### config.mk
export PLATFORM = asap7
export DESIGN_NAME = evaluate_taper
export DESIGN_NICKNAME = d
export VERILOG_FILES = /design/src/rtl/evaluate_taper.sv
export SDC_FILE = /design/constraint.sdc
export NUM_CORES = 2
export LEC_CHECK = 0
export BUFFER_PORTS_ARGS = -buffer_cell BUFx4_ASAP7_75t_R
export CORE_AREA = 3 3 37.9 38.1
export CORNER = TC
export DETAILED_ROUTE_END_ITERATION = 8
export DIE_AREA = 0 0 40.9 41.1
export MAX_ROUTING_LAYER = M5
export SLEW_MARGIN = 20
export SYNTH_ARGS = -nofsm -noshare
export SYNTH_HDL_FRONTEND = slang
export SYNTH_SLANG_ARGS = --single-unit
### constraint.sdc
# times in ps, capacitances in fF
create_clock -name clk -period 2520 [get_ports clk]
set_clock_uncertainty 15 [all_clocks]
set_input_delay 252 -clock clk [delete_from_list [all_inputs] [get_ports clk]]
set_output_delay 252 -clock clk [all_outputs]
set_load 3 [all_outputs]
### src/rtl/evaluate_taper.sv
// Collects one signed mg/eg pair from each upstream evaluator and sums the pairs.
// The two sums are blended by game phase into one saturated score that holds until clear_eval.
module evaluate_taper #(
  parameter int EVAL_WIDTH    = 24,
  parameter int NUM_EVAL      = 4,
  parameter int NUM_EVAL_LOG2 = 2
) (
  input  logic                           clk,
  input  logic                           reset,
  input  logic                           board_valid,
  input  logic                           clear_eval,
  input  logic [8:0]                     phase,
  input  logic [NUM_EVAL-1:0]            eval_valid_in,
  input  logic [NUM_EVAL*EVAL_WIDTH-1:0] eval_mg_in,
  input  logic [NUM_EVAL*EVAL_WIDTH-1:0] eval_eg_in,
  output logic [EVAL_WIDTH-1:0]          eval,
  output logic                           eval_valid
);

  localparam int ACC_W  = EVAL_WIDTH + NUM_EVAL_LOG2 + 1;
  localparam int PROD_W = ACC_W + 10;

  localparam logic [NUM_EVAL_LOG2-1:0] IDX_LAST = NUM_EVAL_LOG2'(NUM_EVAL - 1);
  localparam logic [NUM_EVAL_LOG2-1:0] IDX_ONE  = NUM_EVAL_LOG2'(1);

  // Symmetric limits so that negating a saturated score can never overflow.
  localparam logic signed [PROD_W-1:0] SAT_MAX =
    {{(PROD_W-EVAL_WIDTH+1){1'b0}}, {(EVAL_WIDTH-1){1'b1}}};
  localparam logic signed [PROD_W-1:0] SAT_MIN = -SAT_MAX;

  typedef enum logic [2:0] {
    IDLE,
    COLLECT,
    SUM,
    TAPER,
    SAT,
    DONE
  } state_t;

  state_t state;
  state_t next_state;

  logic                           board_prev;
  logic                           board_rise;
  logic [8:0]                     phase_reg;
  logic [8:0]                     phase_clamped;
  logic [NUM_EVAL-1:0]            flags;
  logic signed [EVAL_WIDTH-1:0]   mg_lat [NUM_EVAL];
  logic signed [EVAL_WIDTH-1:0]   eg_lat [NUM_EVAL];
  logic signed [ACC_W-1:0]        acc_mg;
  logic signed [ACC_W-1:0]        acc_eg;
  logic [NUM_EVAL_LOG2-1:0]       idx;
  logic signed [PROD_W-1:0]       prod;

  logic signed [ACC_W-1:0]        mg_term;
  logic signed [ACC_W-1:0]        eg_term;
  logic signed [PROD_W-1:0]       acc_mg_x;
  logic signed [PROD_W-1:0]       acc_eg_x;
  logic signed [PROD_W-1:0]       ph_x;
  logic signed [PROD_W-1:0]       inv_x;
  logic signed [PROD_W-1:0]       prod_next;
  logic signed [PROD_W-1:0]       shifted;
  logic signed [PROD_W-1:0]       sat_val;

  assign board_rise    = board_valid & ~board_prev;
  assign phase_clamped = (phase > 9'd256) ? 9'd256 : phase;

  always_ff @(posedge clk or negedge reset) begin
    if (!reset) begin
      state <= IDLE;
    end else begin
      state <= next_state;
    end
  end

  always_comb begin
    next_state = state;
    case (state)
      IDLE:    if (board_rise) next_state = COLLECT;
      COLLECT: if (&flags) next_state = SUM;
      SUM:     if (idx == IDX_LAST) next_state = TAPER;
      TAPER:   next_state = SAT;
      SAT:     next_state = DONE;
      DONE:    next_state = DONE;
      default: next_state = IDLE;
    endcase
    if (clear_eval) begin
      next_state = IDLE;
    end
  end

  always_comb begin
    mg_term   = {{(ACC_W-EVAL_WIDTH){mg_lat[idx][EVAL_WIDTH-1]}}, mg_lat[idx]};
    eg_term   = {{(ACC_W-EVAL_WIDTH){eg_lat[idx][EVAL_WIDTH-1]}}, eg_lat[idx]};
    acc_mg_x  = {{(PROD_W-ACC_W){acc_mg[ACC_W-1]}}, acc_mg};
    acc_eg_x  = {{(PROD_W-ACC_W){acc_eg[ACC_W-1]}}, acc_eg};
    ph_x      = {{(PROD_W-9){1'b0}}, phase_reg};
    inv_x     = PROD_W'(256) - ph_x;
    prod_next = acc_mg_x * ph_x + acc_eg_x * inv_x;
    shifted   = prod >>> 8;
    sat_val   = shifted;
    if (shifted > SAT_MAX) begin
      sat_val = SAT_MAX;
    end else if (shifted < SAT_MIN) begin
      sat_val = SAT_MIN;
    end
  end

  // The edge detector samples every cycle so a level held across a clear cannot retrigger.
  always_ff @(posedge clk or negedge reset) begin
    if (!reset) begin
      board_prev <= 1'b0;
    end else begin
      board_prev <= board_valid;
    end
  end

  always_ff @(posedge clk or negedge reset) begin
    if (!reset) begin
      phase_reg  <= '0;
      flags      <= '0;
      acc_mg     <= '0;
      acc_eg     <= '0;
      idx        <= '0;
      prod       <= '0;
      eval       <= '0;
      eval_valid <= 1'b0;
      for (int i = 0; i < NUM_EVAL; i++) begin
        mg_lat[i] <= '0;
        eg_lat[i] <= '0;
      end
    end else if (clear_eval) begin
      flags      <= '0;
      eval_valid <= 1'b0;
    end else begin
      case (state)
        IDLE: begin
          if (board_rise) begin
            phase_reg <= phase_clamped;
            flags     <= '0;
          end
        end
        COLLECT: begin
          // Each evaluator is captured once; later drops of its valid are ignored.
          for (int i = 0; i < NUM_EVAL; i++) begin
            if (eval_valid_in[i] && !flags[i]) begin
              mg_lat[i] <= eval_mg_in[i*EVAL_WIDTH +: EVAL_WIDTH];
              eg_lat[i] <= eval_eg_in[i*EVAL_WIDTH +: EVAL_WIDTH];
              flags[i]  <= 1'b1;
            end
          end
          if (&flags) begin
            acc_mg <= '0;
            acc_eg <= '0;
            idx    <= '0;
          end
        end
        SUM: begin
          acc_mg <= acc_mg + mg_term;
          acc_eg <= acc_eg + eg_term;
          idx    <= idx + IDX_ONE;
        end
        TAPER: begin
          prod <= prod_next;
        end
        SAT: begin
          eval       <= sat_val[EVAL_WIDTH-1:0];
          eval_valid <= 1'b1;
        end
        default: begin
        end
      endcase
    end
  end

endmodule

==> impl_results.md <==
* Outcome: finished clean
* Dominant synthesized flop cell: DFFASRHQNx1
* Largest area contributor in the netlist: DFFASRHQNx1
* Hold Buf Count CTS at 0
* Tcrit/Tclk final at a little over half
* Hold Crit Start: flags[2]
* Global placer's final weighted congestion at 0.655
* Worst setup SP type: register
* Crit-path slowest cell: FAx1
* HPWL after DPL at around 11000 um
* Post-CTS repair timing setup buffer count at 0
* Max-cap violation count at 0
* Syn. warnings at 1
* Max-slew violation count at 0
* Reg2reg setup slack at about 1200 ps
* Buf+Inv Stages, Crit Path at 7
* First-pass GRT wire length at 20800 um
* Top-count cell post-synth: INVx1
* WP data required at between 2000 and 3000 ps
* Clk sink count at approximately 320
* Crit. End Element: register
* Initial Util at 44.9%
* First-pass iteration count of the detailed router at 6
* Slowest stage delay, CP at about 110 ps
* Die area at between 1500 and 2000 sq um
* Clk root buf: BUFx8
* FFs w/ async S/R, synth at 100%
* Fmax at roughly 0.74 GHz
* CP max FO at 48
* Mapped cell area at ~540 sq um
* Netlist cell types at 46
* Wirelength, routed at approximately 14000 um
* Critical Path Start: phase_reg[2]
* Grt total ovfl at 0
* CP arrival at 1414 ps
* Relative slew margins at 23.2%
* Die Y at a little over 40 um
* Worst Tran Pin Value at around 250 ps
* Cell count of the worst reg-to-reg path at 30
* Clock Tree Buf Depth at 3
* H-tree depth reported by CTS at 1
* Core area at ~1200 sq um
* Hold-critical path depth at 1
* Crit path top cell by count: FAx1
* Worst skew pair latency at between 90 and 100 ps
* Final TNS setup at 0 ps
* Pin count of the biggest net entering global routing at 140
* Share of cells above drive strength 1 at 25.5%
* Cell family with most CP delay: adder cells
* Top cells by count, synth: INVx1 (994), NOR2x1 (638), FAx1 (441)
* Ranking of synthesized cells by area: DFFASRHQNx1 (22%), FAx1 (17%), NOR2x1 (10%)
* Setup CP Type: reg -> reg
* RSZ-0062 raised after global routing: false
* Via count at 38851
* Worst r2r src: phase_reg[2]
* RR Endpoint: prod[32]
* Hold Violations, Final at 0
* Vias in the first global route at around 35000
* Period minus WS final at 1352 ps
* Drt initial violations at between 900 and 1000
* Top cell type's share of synthesized area at between 20 and 25%
* Inserted Diodes at 0
* Avg Synthesized Cell Area at about 0.12 sq um
* HP Class: reg -> reg
* Port Buf Inserts at approximately 230
* Ports at roughly 230
* Post-DRT Antenna Nets at 0
* Hold path endpoint: flags[2]
* WL/cell at between 2 and 3 um
* Fin nets at 5586
* Mapped Cells at ~4600
* DRC Markers at 0
* Reg clk slew, reported paths at ~16 ps
* Post-CTS sizing at 0
* P&R area growth vs syn at 7.30%
* Largest regs: eg_lat (96), mg_lat (96), prod (29)
* GRT Util Overall at between 10% and 20%
* Std cell rows at about 130
* CTS Buf Count at 21
* Setup violators final at 0
* CTS tree: done
* Via density per instance at about 7.4
* Die span in x at 40.9 um
* Register bit count reported by yosys at 319
* Seq/Total Area, Yosys at between 20% and 30%
## layout by cell type, fill, tap and decap left out, types with 4 or more instances in the layout
cell and count:
OR4x1 17, AO221x1 34, OA33x2 10, BUFx6f 8, AO211x2 10, XNOR2x2 181, TIEHIx1 319, XOR2x2 76
OAI22x1 21, NOR2x1 638, BUFx10 4, DFFASRHQNx1 319, AOI211x1 15, AND5x1 5, AND4x1 15, BUFx16f 18
AO32x1 13, BUFx2 6, NAND2x1 149, OR3x1 101, AOI21x1 63, INVx1 993, BUFx3 41, OA22x2 6
OR2x2 140, BUFx8 7, AO21x1 389, AO22x1 26, OR5x1 4, AND3x1 65, AND2x2 115, AO222x2 13
OA211x2 144, MAJx2 70, OA21x2 159, OAI21x1 58, BUFx4 232, FAx1 441
## metal layers
layer	GRT usage, %	up-vias	wire, um
M7	-	-	0
M6	-	0	0
M5	1.42	0	299
M4	3.38	214	1710
M3	18.3	2348	6310
M2	24.1	22581	5410
M1	-	13708	-
## worst max path at each step
stage	end	slack, ps	cells after the start
6_report	prod[32]	1168	30
5_1_grt	prod[32]	1118	30
4_1_cts	prod[32]	1166	30
3_5_place_dp	prod[32]	1164	30
3_3_place_gp	prod[32]	1177	32
2_1_floorplan	prod[32]	1374	35
## cell families (layout without fill, tap and decap cells)
| logic type | Yosys count | in the layout | synth area share (%) |
|---|---|---|---|
| xor gates and xnor gates | 257 | 257 | 7.57 |
| other | 1 | 319 | 0.00804 |
| buffers and inverters | 1306 | 1322 | 12.2 |
| AOI/OAI and AO/OA | 973 | 973 | 19.5 |
| adders and majority gates | 511 | 511 | 18.2 |
| DFF | 319 | 319 | 22.2 |
| and+or+nand+nor | 1250 | 1250 | 20.2 |
## area by class of cell
cell class              count  area [sq um]
fillers                  6726           629
multi-input cells        2991           357
flip-flops and latches    319           121
inverters                 996          43.6
repair buffers            288          30.6
tie cells                 319          14.0
well taps                 323          9.42
clock buffers              31          7.44
clock inverters             7          1.46
## per-stage QoR
step | setup WS (ps) | instances | util [%] | hold WS (ps) | cell area (sq um)
after detailed placement | 1164 | 5233 | 47.3 | 46.7 | 574
after CTS | 1166 | 5271 | 48.0 | 46.2 | 583
final | 1168 | 5274 | 48.1 | 46.6 | 584
after global placement | 1177 | 5231 | 47.3 | 46.2 | 573
after global routing | 1118 | 5274 | 48.1 | 49.2 | 584
after floorplan | 1374 | 4935 | - | 43.5 | 558
Power is left out: the tool's default activity adds up to more than one toggle a clock period on the data nets, which glitch-free logic cannot reach.
